`src/rtl/fetch_pkg.sv`:
```
// Shared definitions for the fetch stage: PC step, default reset address,
// the memory request struct and a hex-digit helper used by the optional trace.
package fetch_pkg;

    localparam int unsigned FETCH_ADDR_BITS = 32;

    localparam logic [FETCH_ADDR_BITS-1:0] INST_STEP        = 32'd4;
    localparam logic [FETCH_ADDR_BITS-1:0] DEFAULT_RST_ADDR = 32'h0;

    typedef struct packed {
        logic [FETCH_ADDR_BITS-1:0] addr;
    } fetch_req_t;

    // ASCII lower-case hex digit for one nibble.
    function automatic logic [7:0] hex_char(input logic [3:0] nib);
        return (nib < 4'd10) ? (8'h30 + {4'h0, nib}) : (8'h57 + {4'h0, nib});
    endfunction

endpackage

```
`src/rtl/fetch_pc_fifo.sv`:
```
// Synchronous FIFO holding the PCs of in-flight fetch requests, in issue order.
// Push while full and pop while empty are ignored.
module fetch_pc_fifo
    import fetch_pkg::*;
#(
    parameter int unsigned p_depth = 2,
    parameter int unsigned p_width = 32,
    localparam int unsigned c_ptr_bits = (p_depth > 1) ? $clog2(p_depth) : 1,
    localparam int unsigned c_cnt_bits = $clog2(p_depth + 1)
) (
    input  logic                  clk,
    input  logic                  rst,
    input  logic                  push,
    input  logic [p_width-1:0]    push_data,
    input  logic                  pop,
    output logic [p_width-1:0]    head,
    output logic                  full,
    output logic                  empty,
    output logic [c_cnt_bits-1:0] count
);

    logic [p_width-1:0]    mem [p_depth];
    logic [c_ptr_bits-1:0] wr_ptr;
    logic [c_ptr_bits-1:0] rd_ptr;
    logic                  do_push;
    logic                  do_pop;

    function automatic logic [c_ptr_bits-1:0] next_ptr(input logic [c_ptr_bits-1:0] p);
        return (p == c_ptr_bits'(p_depth - 1)) ? '0 : p + c_ptr_bits'(1);
    endfunction

    assign full    = (count == c_cnt_bits'(p_depth));
    assign empty   = (count == '0);
    assign do_push = push & ~full;
    assign do_pop  = pop & ~empty;
    assign head    = mem[rd_ptr];

    // NOTE: the storage array is deliberately not reset; count/pointers alone
    // decide which entries are valid, and leaving it reset-free lets it map to RAM.
    always_ff @(posedge clk) begin
        if (do_push) begin
            mem[wr_ptr] <= push_data;
        end
    end

    // NOTE: sequential state uses non-blocking assignments so every register
    // samples pre-edge values regardless of block ordering.
    always_ff @(posedge clk) begin
        if (rst) begin
            wr_ptr <= '0;
            rd_ptr <= '0;
            count  <= '0;
        end else begin
            if (do_push) wr_ptr <= next_ptr(wr_ptr);
            if (do_pop)  rd_ptr <= next_ptr(rd_ptr);
            unique case ({do_push, do_pop})
                2'b10:   count <= count + c_cnt_bits'(1);
                2'b01:   count <= count - c_cnt_bits'(1);
                default: count <= count;
            endcase
        end
    end

endmodule

```
`src/rtl/fetch_unit.sv`:
```
// Fetch stage: owns the PC, keeps up to p_max_in_flight requests outstanding,
// pairs responses with their PCs and drops stale ones after a squash.
// Optional FETCH_UNIT_TRACE_EN builds a per-cycle ASCII trace vector.
module fetch_unit
    import fetch_pkg::*;
#(
    parameter int unsigned            p_addr_bits     = 32,
    parameter int unsigned            p_inst_bits     = 32,
    parameter logic [p_addr_bits-1:0] p_rst_addr      = p_addr_bits'(DEFAULT_RST_ADDR),
    parameter int unsigned            p_max_in_flight = 2
) (
    input  logic                   clk,
    input  logic                   rst,

    output logic                   mem_req_val,
    input  logic                   mem_req_rdy,
    output logic [p_addr_bits-1:0] mem_req_addr,

    input  logic                   mem_resp_val,
    output logic                   mem_resp_rdy,
    input  logic [p_inst_bits-1:0] mem_resp_data,

    output logic                   d_val,
    input  logic                   d_rdy,
    output logic [p_addr_bits-1:0] d_pc,
    output logic [p_inst_bits-1:0] d_inst,
    input  logic                   d_squash,
    input  logic [p_addr_bits-1:0] d_branch_target
);

    localparam int unsigned c_cnt_bits = $clog2(p_max_in_flight + 1);

    logic [p_addr_bits-1:0] pc;
    logic [c_cnt_bits-1:0]  drop_cnt;
    logic [c_cnt_bits-1:0]  fifo_count;
    logic [p_addr_bits-1:0] fifo_head;
    logic                   fifo_full;
    logic                   fifo_empty;
    logic                   stale;
    logic                   req_fire;
    logic                   resp_fire;
    fetch_req_t             req;

    assign stale = (drop_cnt != '0);

    // Issue side: nothing goes out in reset, in a squash cycle, or when full.
    assign req.addr     = FETCH_ADDR_BITS'(pc);
    assign mem_req_val  = ~rst & ~d_squash & ~fifo_full;
    assign mem_req_addr = p_addr_bits'(req.addr);
    assign req_fire     = mem_req_val & mem_req_rdy;

    // Stale responses are always swallowed; live ones wait for decode unless squashed.
    assign mem_resp_rdy = ~rst & (stale | d_rdy | d_squash);
    assign resp_fire    = mem_resp_val & mem_resp_rdy;

    assign d_val  = ~rst & ~stale & mem_resp_val;
    assign d_pc   = fifo_head;
    assign d_inst = mem_resp_data;

    fetch_pc_fifo #(
        .p_depth (p_max_in_flight),
        .p_width (p_addr_bits)
    ) u_pc_fifo (
        .clk       (clk),
        .rst       (rst),
        .push      (req_fire),
        .push_data (pc),
        .pop       (resp_fire),
        .head      (fifo_head),
        .full      (fifo_full),
        .empty     (fifo_empty),
        .count     (fifo_count)
    );

    // A squash never coincides with an issue, so post-pop occupancy is exactly
    // the number of responses still owed by memory, all of which are now stale.
    always_ff @(posedge clk) begin
        if (rst) begin
            pc       <= p_rst_addr;
            drop_cnt <= '0;
        end else if (d_squash) begin
            pc       <= d_branch_target;
            drop_cnt <= fifo_count - c_cnt_bits'(resp_fire);
        end else begin
            if (req_fire) begin
                pc <= pc + p_addr_bits'(INST_STEP);
            end
            if (stale && resp_fire) begin
                drop_cnt <= drop_cnt - c_cnt_bits'(1);
            end
        end
    end

    // A response with no request outstanding means the memory broke protocol.
    assert property (@(posedge clk) disable iff (rst) !(mem_resp_val && fifo_empty));

`ifdef FETCH_UNIT_TRACE_EN
    localparam int unsigned c_pc_chars    = (p_addr_bits + 3) / 4;
    localparam int unsigned c_inst_chars  = (p_inst_bits + 3) / 4;
    localparam int unsigned c_trace_chars = c_pc_chars + 1 + c_inst_chars;

    logic [8*c_trace_chars-1:0] trace;
    logic                       xfer;
    logic                       drop;

    assign xfer = d_val & d_rdy & ~d_squash;
    assign drop = resp_fire & (stale | d_squash);

    // NOTE: combinational blocks assign a default first so no path leaves
    // the output unassigned, which would otherwise infer a latch.
    always_comb begin
        trace = {c_trace_chars{8'h20}};
        if (xfer) begin
            for (int i = 0; i < int'(c_pc_chars); i++) begin
                trace[8*(c_trace_chars-1-i) +: 8] = hex_char(4'(d_pc >> (4*(c_pc_chars-1-i))));
            end
            trace[8*(c_inst_chars) +: 8] = 8'h3a;
            for (int i = 0; i < int'(c_inst_chars); i++) begin
                trace[8*(c_inst_chars-1-i) +: 8] = hex_char(4'(d_inst >> (4*(c_inst_chars-1-i))));
            end
        end else if (drop) begin
            trace[8*(c_trace_chars-1) +: 8] = 8'h23;
        end
    end
`endif

endmodule

```
`config.mk`:
```
export PLATFORM = ihp-sg13g2
export DESIGN_NAME = fetch_unit
export DESIGN_NICKNAME = d
export VERILOG_FILES = /design/src/rtl/fetch_pkg.sv /design/src/rtl/fetch_pc_fifo.sv /design/src/rtl/fetch_unit.sv
export SDC_FILE = /design/constraint.sdc
export NUM_CORES = 1
export LEC_CHECK = 0
export ABC_AREA = 1
export BUFFER_PORTS_ARGS = -buffer_cell sg13g2_buf_1
export CAP_MARGIN = 20
export CORE_MARGIN = 30
export CORE_UTILIZATION = 50
export DETAILED_ROUTE_END_ITERATION = 7
export PLACE_DENSITY = 0.79
export SETUP_SLACK_MARGIN = 0.2
export SYNTH_ARGS = -nofsm -noshare
export SYNTH_HDL_FRONTEND = slang
export SYNTH_SLANG_ARGS = --single-unit
```
`constraint.sdc`:
```
create_clock -name clk -period 5.6 [get_ports clk]
set_input_delay 0.84 -clock clk [delete_from_list [all_inputs] [get_ports clk]]
set_output_delay 0.84 -clock clk [all_outputs]
set_load 0.01 [all_outputs]
```
==> qor.csv, run 1 <==
stage,metric,value,unit
cts,"CTS clk-pin slew, worst paths",0.04,ns
floorplanning,die area,38300,um2
cts,htree depth,4,
grt,GRT Residual Overflow,0,
cts,CTS tree,built,
critical_path,Startpoint Class,flip-flop,
drt,DRC viols,0,
cts,CTS max path bufs,2,
synth,post-synthesis sequential area ratio,54.9,%
floorplanning,n_taps,0,
critical_path,Worst Path Max Fanout,5,
drt,via density per instance,5.62,
floorplanning,Die Ht,196,um
critical_path,Worst R2R Start,mem_req_addr[3],
drt,Vias,4392,
drt,WL Metal4,808,um
drt,WL/cell,25.1,um
sta,Worst-Margin Slew,0.322,ns
run,max cap viols,0,
sta,fin crit period,2.94,ns
sta,Max-slew headroom,87.1,%
finish,proportion of layout cells with a drive suffix above 1,3.07,%
floorplanning,core footprint,17900,um2
drt,Post-DRT Antenna Nets,0,
critical_path,worst setup path startpoint,mem_req_addr[3],
sta,max-fanout violation count,1,
sta,Final WS setup,2.66,ns
placement,Post-Place Setup Slack,2.71,ns
synth,Avg Synthesized Cell Area,16.1,um2
sta,setup_tns,0,ns
finish,nets,844,
drt,First-pass DRT Iterations,4,
floorplanning,Die X,196,um
cts,total setup buffers inserted after CTS,0,
critical_path,Crit Path Category,reg -> reg,
cts,CTS sink cnt,103,
power,peak supply drop,0.00238,V
power,Final Power,1.75,mW
drt,Metal3 routed WL,7.87,mm
drt,detailed-routing wirelength on Metal2,10.9,mm
outcome,failing checks,max-fanout violations,
outcome,status,"complete, but fails checks",
cts,hold_buf cts,0,
finish,Area Growth Syn to Fin,19.2,%
sta,final period utilization,52.5,%
synth,synth warn,1,
synth,synth unique cells,22,
cts,Post-CTS Resized,0,
placement,RD Place Congestion,0.542,
critical_path,Worst EP required,5.81,ns
grt,largest net degree at the start of global routing,17,
sta,"Hold Vio Cnt, Final",0,
grt,vias in the first global route,4405,
grt,initial antenna violation count,0,
placement,hpwl dp,16.2,mm
floorplanning,Starting Density,51.4,%
sta,Achievable Freq,0.340,GHz
finish,final core utilization,61.2,%
sta,setup violators final,0,
synth,register bit total from synthesis,103,
power,Cell Pwr Density,160,nW/um2
hold_path,HP Class,reg -> reg,
grt,first-pass GRT wire length,29.9,mm
drt,Initial DRC Count,271,
drt,"wirelength, routed",19.6,mm
floorplanning,row count,35,
power,Leak,476,nW
critical_path,Worst EP arrival,3.15,ns
sta,Final Max Tran Viols,0,
hold_path,Worst Min Path Start,u_pc_fifo.mem[0][0],
synth,"Cell Area, Synth",9200,um2
finish,antenna cells,0,
placement,Placed Area,10500,um2
sta,RSZ-0062 raised after global routing,no,
cts,CTS Buf Count,17,
sta,clk_skew,0.00381,ns
placement,port buffer count,104,
critical_path,crit end category,flip-flop,
floorplanning,I/O pin count,169,
cts,clock latency on the worst-skew pair,0.33,ns
cts,Clock Root Buffer,buf_4,
synth,Post-Synthesis Cells,572,
grt,All-Layer GR Usage,6.77,%
finish,cell area after layout,11000,um2
flip-flops by register name, summed over array words and instances, names as in the netlist, named ones only:
| signal | cells |
|---|---|
| u_pc_fifo.mem | 64 |
| mem_req_addr | 32 |
| drop_cnt | 2 |
| u_pc_fifo.count | 2 |
| u_pc_fifo.rd_ptr | 1 |
| u_pc_fifo.wr_ptr | 1 |
synth_stat cells (all sizes together):
cell type	instances	area share, %
nand3b	1	0.14
inv	51	3.0
a21oi	73	7.3
buf	64	5.1
o21ai	40	3.9
and2	1	0.099
a22oi	27	3.2
tiehi	1	0.079
nand3	32	3.2
a221oi	3	0.47
nand2	76	6.0
dfrbpq	103	55
nor3	10	1.4
xnor2	2	0.32
nor2	50	3.9
mux2	32	6.3
nand2b	1	0.099
nand4	5	0.59
critical path, cell delays in order (launching register included):
cell,delay [ns]
dfrbpq_1,0.22
nand3_1,0.20
nor3_2,0.20
nand4_1,0.28
nor3_2,0.18
nand4_1,0.27
nor3_2,0.17
nand4_1,0.26
nor3_2,0.19
nand4_1,0.28
nor3_2,0.19
nand3_1,0.14
nand2_1,0.07
nand3_1,0.10
a21oi_2,0.07
layout by cell type (no fill, tap or decap), drive strengths merged:
master	netlist	routed
a21oi	73	73
a221oi	3	3
a22oi	27	27
and2	1	1
buf	64	162
dfrbpq	103	103
inv	51	60
mux2	32	32
nand2	76	76
nand2b	1	1
nand3	32	32
nand3b	1	1
nand4	5	5
nor2	50	50
nor3	10	10
o21ai	40	40
tiehi	1	103
xnor2	2	2
path summary, 6_finish.rpt:
| check | end | slack, ns | cells after the start |
|---|---|---|---|
| worst max-delay path | mem_req_addr[31] | 2.66 | 14 |
| worst min-delay path | u_pc_fifo.mem[0][0] | 0.29 | 2 |
| worst max register to register | mem_req_addr[31] | 2.66 | 14 |
| worst min register to register | u_pc_fifo.mem[0][0] | 0.29 | 2 |
kinds of logic after synthesis:
kind of cell / share of synthesized area, %
multiplexers: 6.31
XOR/XNOR: 0.316
flip-flops: 54.9
AND/OR/NAND/NOR: 15.4
AO/OA/AOI/OAI: 14.9
other: 0.0789
buffers and inverters: 8.17
cell type report:
| class | count | area, um2 |
|---|---|---|
| multi-input combinational | 353 | 3390 |
| timing repair buffer | 145 | 1050 |
| clock buffer | 17 | 392 |
| tie | 103 | 748 |
| inverter | 51 | 279 |
| sequential | 103 | 5050 |
| clock inverter | 9 | 49.0 |
| fill | 977 | 6950 |
metrics by stage:
stage | hold WS (ns) | cells
2_1_floorplan | 0.263 | 674
3_3_place_gp | 0.277 | 755
3_5_place_dp | 0.283 | 755
4_1_cts | 0.294 | 781
5_1_grt | 0.307 | 781
6_report | 0.292 | 781
metal layers:
metal | GRT usage [%] | part of all wire, %
Metal2 | 18.0 | 56
Metal3 | 9.61 | 40
Metal4 | 0.455 | 4.1
Metal5 | 0 | 0
where the power goes:
part | switching [mW] | internal [mW]
clock network | 0.181 | 0.220
logic | 0.101 | 0.0711
registers | 0.0422 | 1.14
total | 0.323 | 1.43
Power figures use the tool's default switching activity.
==> run 2, diff against run 1 <==
--- a/config.mk
+++ b/config.mk
@@ -9,9 +9,9 @@
 export BUFFER_PORTS_ARGS = -buffer_cell sg13g2_buf_1
 export CAP_MARGIN = 20
 export CORE_MARGIN = 30
-export CORE_UTILIZATION = 50
+export CORE_UTILIZATION = 47
 export DETAILED_ROUTE_END_ITERATION = 7
-export PLACE_DENSITY = 0.79
+export PLACE_DENSITY = 0.78
 export SETUP_SLACK_MARGIN = 0.2
 export SYNTH_ARGS = -nofsm -noshare
 export SYNTH_HDL_FRONTEND = slang
==> constraint.sdc (replaced) <==
create_clock -name clk -period 2.65 [get_ports clk]
set_input_delay 0.3975 -clock clk [delete_from_list [all_inputs] [get_ports clk]]
set_output_delay 0.3975 -clock clk [all_outputs]
set_load 0.01 [all_outputs]
==> run 2 against run 1 <==
Effect of this change:
- the flow still finishes with violations (max-fanout violations)
- cell count increased by 4.1%
- global-route usage about the same
- register-to-register slack got worse by 2.4 ns
- non-clock buffer count increased by 32
- clock power increased to 3.4 times the previous value
- clock skew increased by 0.0061 ns
- die area increased by 4.4%
- flip-flop and latch count unchanged
- largest cell class unchanged
==> qor.csv, run 2 (synthesized netlist as in run 1, its figures left out) <==
stage,metric,value,unit
outcome,status,"complete, but fails checks",
outcome,failing checks,max-fanout violations,
drt,"wirelength, routed",20.1,mm
power,Leak,519,nW
critical_path,Startpoint Class,flip-flop,
finish,"commonest non-fill, non-tap cells in the layout","169 x buf_1, 103 x tiehi, 100 x dfrbpq_1",
run,max cap viols,0,
sta,max-fanout violation count,1,
drt,Post-DRT Antenna Nets,0,
placement,dpl cells,761,
grt,largest net degree at the start of global routing,17,
drt,First-pass DRT Iterations,4,
placement,port buffer count,104,
grt,vias in the first global route,4534,
finish,max reg flops,64,
drt,Initial DRC Count,250,
sta,worst hold margin,0.284,ns
sta,Final WS setup,0.232,ns
finish,"Most flops, register",u_pc_fifo.mem,
cts,htree depth,4,
placement,Placed Area,10600,um2
critical_path,Crit Path Category,reg -> reg,
floorplanning,core footprint,18900,um2
cts,CTS sink cnt,103,
sta,fin crit period,2.42,ns
placement,Post-Place Setup Slack,-0.146,ns
critical_path,slack of the worst reg-to-reg path,0.23,ns
critical_path,worst reg2reg path endpoint,mem_req_addr[30],
finish,"commonest non-fill, non-tap cell in the layout",buf_1,
floorplanning,I/O pin count,169,
cts,CTS Buf Count,17,
critical_path,crit end category,flip-flop,
cts,Clock Root Buffer,buf_8,
cts,CTS tree,built,
finish,nets,876,
sta,Worst-Margin Slew,0.412,ns
cts,"CTS clk-pin slew, worst paths",0.03,ns
finish,cell area after layout,11600,um2
finish,final std cells w/o fill,813,
sta,Final Max Tran Viols,0,
critical_path,Worst EP required,2.82,ns
grt,first-pass GRT wire length,30.8,mm
sta,RSZ-0062 raised after global routing,yes,
floorplanning,die area,40000,um2
sta,Achievable Freq,0.414,GHz
hold_path,HP Class,reg -> reg,
floorplanning,n_taps,0,
floorplanning,Die Ht,200,um
finish,proportion of layout cells with a drive suffix above 1,5.54,%
sta,clk_skew,0.00992,ns
critical_path,Worst R2R Start,mem_req_addr[3],
critical_path,worst setup path startpoint,mem_req_addr[3],
critical_path,Worst Path Max Fanout,5,
drt,Metal3 routed WL,8.40,mm
sta,final period utilization,91.3,%
sta,setup violators final,0,
sta,"Hold Vio Cnt, Final",0,
floorplanning,Starting Density,48.6,%
cts,CTS max path bufs,2,
cts,clock latency on the worst-skew pair,0.30,ns
floorplanning,Die X,200,um
power,Final Power,4.24,mW
drt,detailed-routing wirelength on Metal2,11.1,mm
floorplanning,row count,36,
grt,GRT Residual Overflow,0,
placement,hpwl dp,15.8,mm
critical_path,Worst EP arrival,2.59,ns
power,peak supply drop,0.00680,V
placement,RD Place Congestion,0.545,
drt,DRC viols,0,
grt,initial antenna violation count,0,
finish,final core utilization,61.4,%
critical_path,CP Capture Point,mem_req_addr[30],
drt,WL/cell,24.7,um
drt,Vias,4506,
sta,setup_tns,0,ns
sta,Max-slew headroom,83.6,%
power,Cell Pwr Density,364,nW/um2
finish,antenna cells,0,
drt,via density per instance,5.54,
grt,All-Layer GR Usage,6.82,%
cts,hold_buf cts,0,
critical_path,FF-to-FF path depth,18,
finish,Area Growth Syn to Fin,26.4,%
drt,WL Metal4,592,um
[run 2: changes by cell type in the layout (fill, tap and decap cells not counted), sizes merged]
cell	previous run	this run
buf	162	194
[run 2: metal layers]
metal	GRT usage [%]	share of wire [%]	vias up
Metal3	10.2	42	119
Metal5	0	0	-
Metal2	17.7	55	2028
Metal4	0.289	3.0	0
Metal1	-	-	2359
[run 2: worst min path at each step]
stage	cells past startpoint	slack [ns]	to	from
after floorplan	1	0.26	flip-flop	u_pc_fifo.rd_ptr
after global placement	1	0.28	flip-flop	u_pc_fifo.rd_ptr
after detailed placement	1	0.28	flip-flop	u_pc_fifo.rd_ptr
after CTS	3	0.28	mem_req_addr[2]	d_branch_target[2]
after global routing	3	0.29	mem_req_addr[1]	d_branch_target[1]
final	1	0.28	flip-flop	u_pc_fifo.rd_ptr
[run 2: what timing repair did]
action                     CTS  global route
setup endpoints to repair    7            10
pin swaps                    6            14
resized for setup            0            15
setup buffers               13            13
[run 2: critical path: stages (launching register included)]
cell      delay, ns
dfrbpq_2       0.20
nand3_1        0.13
nor3_2         0.17
nand4_1        0.13
buf_2          0.12
nor3_2         0.13
nand4_1        0.17
nor3_2         0.16
nand4_1        0.14
buf_1          0.11
nor3_2         0.10
nand4_1        0.12
buf_4          0.12
nor3_2         0.13
buf_2          0.12
nand2_2        0.05
nand2_1        0.04
nand3_1        0.08
a21oi_1        0.08
[run 2: power by group]
group          internal [mW]  switching [mW]  total [mW]
registers               2.41          0.0865        2.50
logic                  0.153           0.217       0.369
clock network          0.914           0.455        1.37
[run 2: area by class of cell]
| type | instances | area (um2) |
|---|---|---|
| clock buffers | 17 | 749 |
| clock inverters | 9 | 49.0 |
| fillers | 990 | 7310 |
| inverters | 51 | 285 |
| multi-input cells | 353 | 3420 |
| flip-flops and latches | 103 | 5050 |
| tie cells | 103 | 748 |
| repair buffers | 177 | 1330 |
==> run 3, diff against run 2 <==
--- a/config.mk
+++ b/config.mk
@@ -12,6 +12,7 @@
 export CORE_UTILIZATION = 47
 export DETAILED_ROUTE_END_ITERATION = 7
 export PLACE_DENSITY = 0.78
+export RECOVER_POWER = 50
 export SETUP_SLACK_MARGIN = 0.2
 export SYNTH_ARGS = -nofsm -noshare
 export SYNTH_HDL_FRONTEND = slang
==> run 3 against run 2 <==
Effect of this change:
- the flow still finishes with violations (max-fanout violations)
- die area is the same
- via count grew 0.13%
- non-clock buffer count is the same
- first-iteration DRC count shrank 0.40%
- critical path depth is the same
- routed wire length is essentially flat
- critical endpoint unchanged
- largest cell class unchanged
- highest routed layer unchanged
==> qor.csv, run 3 (synthesized netlist as in run 1, its figures left out) <==
stage,metric,value,unit
cts,clock latency on the worst-skew pair,0.30,ns
finish,proportion of layout cells with a drive suffix above 1,5.17,%
drt,Metal3 routed WL,8.41,mm
drt,Vias,4512,
critical_path,slowest CP cell,dfrbpq_1,
finish,max reg flops,64,
floorplanning,core footprint,18900,um2
critical_path,crit end category,flip-flop,
placement,RD Place Congestion,0.545,
finish,"commonest non-fill, non-tap cells in the layout","170 x buf_1, 103 x tiehi, 102 x dfrbpq_1",
cts,hold_buf cts,0,
cts,Clock Root Buffer,buf_8,
hold_path,HP Class,reg -> reg,
critical_path,worst-path cell chain,nand3_1 -> nor3_2 -> nand4_1 -> buf_2 -> nor3_2 -> nand4_1 -> nor3_2 -> nand4_1 -> buf_1 -> nor3_2 -> nand4_1 -> buf_4 -> nor3_2 -> buf_2 -> nand2_2 -> nand2_1 -> nand3_1 -> a21oi_1,
placement,dpl cells,761,
critical_path,Worst EP arrival,2.60,ns
sta,clk_skew,0.00992,ns
cts,"CTS clk-pin slew, worst paths",0.03,ns
cts,CTS sink cnt,103,
power,Cell Pwr Density,365,nW/um2
cts,CTS tree,built,
drt,WL Metal4,602,um
sta,Max-slew headroom,85.6,%
grt,GRT Residual Overflow,0,
grt,largest net degree at the start of global routing,17,
critical_path,Worst Path Max Fanout,4,
drt,Top Metal Used,Metal4,
floorplanning,n_taps,0,
grt,first-pass GRT wire length,30.8,mm
critical_path,"CP delay by family, top",simple AND/OR/NAND/NOR gates,
floorplanning,I/O pin count,169,
sta,final period utilization,91.7,%
critical_path,Crit path top cell by count,nor3_2,
critical_path,Worst EP required,2.82,ns
outcome,failing checks,max-fanout violations,
grt,initial antenna violation count,0,
power,Leak,519,nW
sta,Final Max Tran Viols,0,
sta,Worst-Margin Slew,0.361,ns
grt,All-Layer GR Usage,6.82,%
drt,DRC viols,0,
power,peak supply drop,0.00680,V
floorplanning,Die X,200,um
sta,max-fanout violation count,1,
finish,nets,876,
floorplanning,Starting Density,48.6,%
drt,Post-DRT Antenna Nets,0,
run,max cap viols,0,
critical_path,Startpoint Class,flip-flop,
critical_path,"slowest stage delay, CP",0.20,ns
sta,"Hold Vio Cnt, Final",0,
cts,CTS Buf Count,17,
drt,via density per instance,5.55,
critical_path,WP buf/inv,4,
drt,"wirelength, routed",20.1,mm
drt,detailed-routing wirelength on Metal2,11.0,mm
finish,Area Growth Syn to Fin,26.2,%
finish,antenna cells,0,
drt,Initial DRC Count,249,
placement,port buffer count,104,
cts,htree depth,4,
finish,"Most flops, register",u_pc_fifo.mem,
drt,First-pass DRT Iterations,4,
finish,fillcell total,993,
floorplanning,die area,40000,um2
placement,hpwl dp,15.8,mm
cts,CTS max path bufs,2,
sta,RSZ-0062 raised after global routing,yes,
finish,final std cells w/o fill,813,
floorplanning,Die Ht,200,um
critical_path,Crit Path Category,reg -> reg,
finish,"commonest non-fill, non-tap cell in the layout",buf_1,
sta,fin crit period,2.43,ns
sta,worst hold margin,0.284,ns
sta,setup violators final,0,
floorplanning,row count,36,
sta,Achievable Freq,0.412,GHz
critical_path,slack of the worst reg-to-reg path,0.22,ns
drt,WL/cell,24.7,um
outcome,status,"complete, but fails checks",
grt,vias in the first global route,4534,
[run 3: changes by cell type in the layout (fill, tap and decap cells not counted)]
cell	change
dfrbpq_1	+2
buf_1	+1
buf_8	-1
dfrbpq_2	-2
[run 3: per-stage QoR]
step / instance area, um2 / power [mW] / TNS, ns / worst slack, ns / utilization, %
2_1_floorplan: 9940 / 2.74 / 0 / 0.310 / -
3_3_place_gp: 10600 / 2.86 / -0.0168 / -0.0168 / 55.9
3_5_place_dp: 10600 / 2.88 / -0.425 / -0.146 / 55.9
4_1_cts: 11500 / 4.26 / 0 / 0.198 / 60.7
5_1_grt: 11600 / 4.38 / -0.138 / -0.0420 / 61.3
6_report: 11600 / 4.23 / 0 / 0.220 / 61.3
[run 3: final timing paths]
path,start,to,cells past startpoint
setup / recovery,mem_req_addr[4],mem_req_addr[30],18
setup reg to reg,mem_req_addr[4],mem_req_addr[30],18
hold reg to reg,u_pc_fifo.rd_ptr,flip-flop,1
hold / removal,u_pc_fifo.rd_ptr,flip-flop,1
[run 3: layout make-up]
type,count,area (um2),area share [%]
timing repair buffer,177,1310,11.3
inverter,51,285,2.45
sequential,103,5050,43.5
tie,103,748,6.44
clock buffer,17,749,6.45
clock inverter,9,49.0,0.422
multi-input combinational,353,3420,29.5
[run 3: timing repair]
action | in CTS | in global routing
pin swaps | 6 | 14
setup buffers | 13 | 13
setup endpoints to repair | 7 | 10
resized for setup | 0 | 15
[run 3: power by group]
group,internal [mW],switching (mW)
registers,2.41,0.0865
clock network,0.914,0.455
logic,0.152,0.217
total,3.48,0.758
[run 3: metal layers]
layer,up-vias,track usage (%)
Metal2,2030,17.7
Metal4,0,0.289
Metal1,2358,-
Metal3,124,10.2
Metal5,-,0
[run 3: worst register-to-register path, stage delays in order (launching register included)]
cell and delay [ns]:
dfrbpq_1 0.20, nand3_1 0.14, nor3_2 0.17, nand4_1 0.13, buf_2 0.12, nor3_2 0.13
nand4_1 0.17, nor3_2 0.16, nand4_1 0.14, buf_1 0.11, nor3_2 0.10, nand4_1 0.12
buf_4 0.12, nor3_2 0.13, buf_2 0.12, nand2_2 0.05, nand2_1 0.04, nand3_1 0.08
a21oi_1 0.08
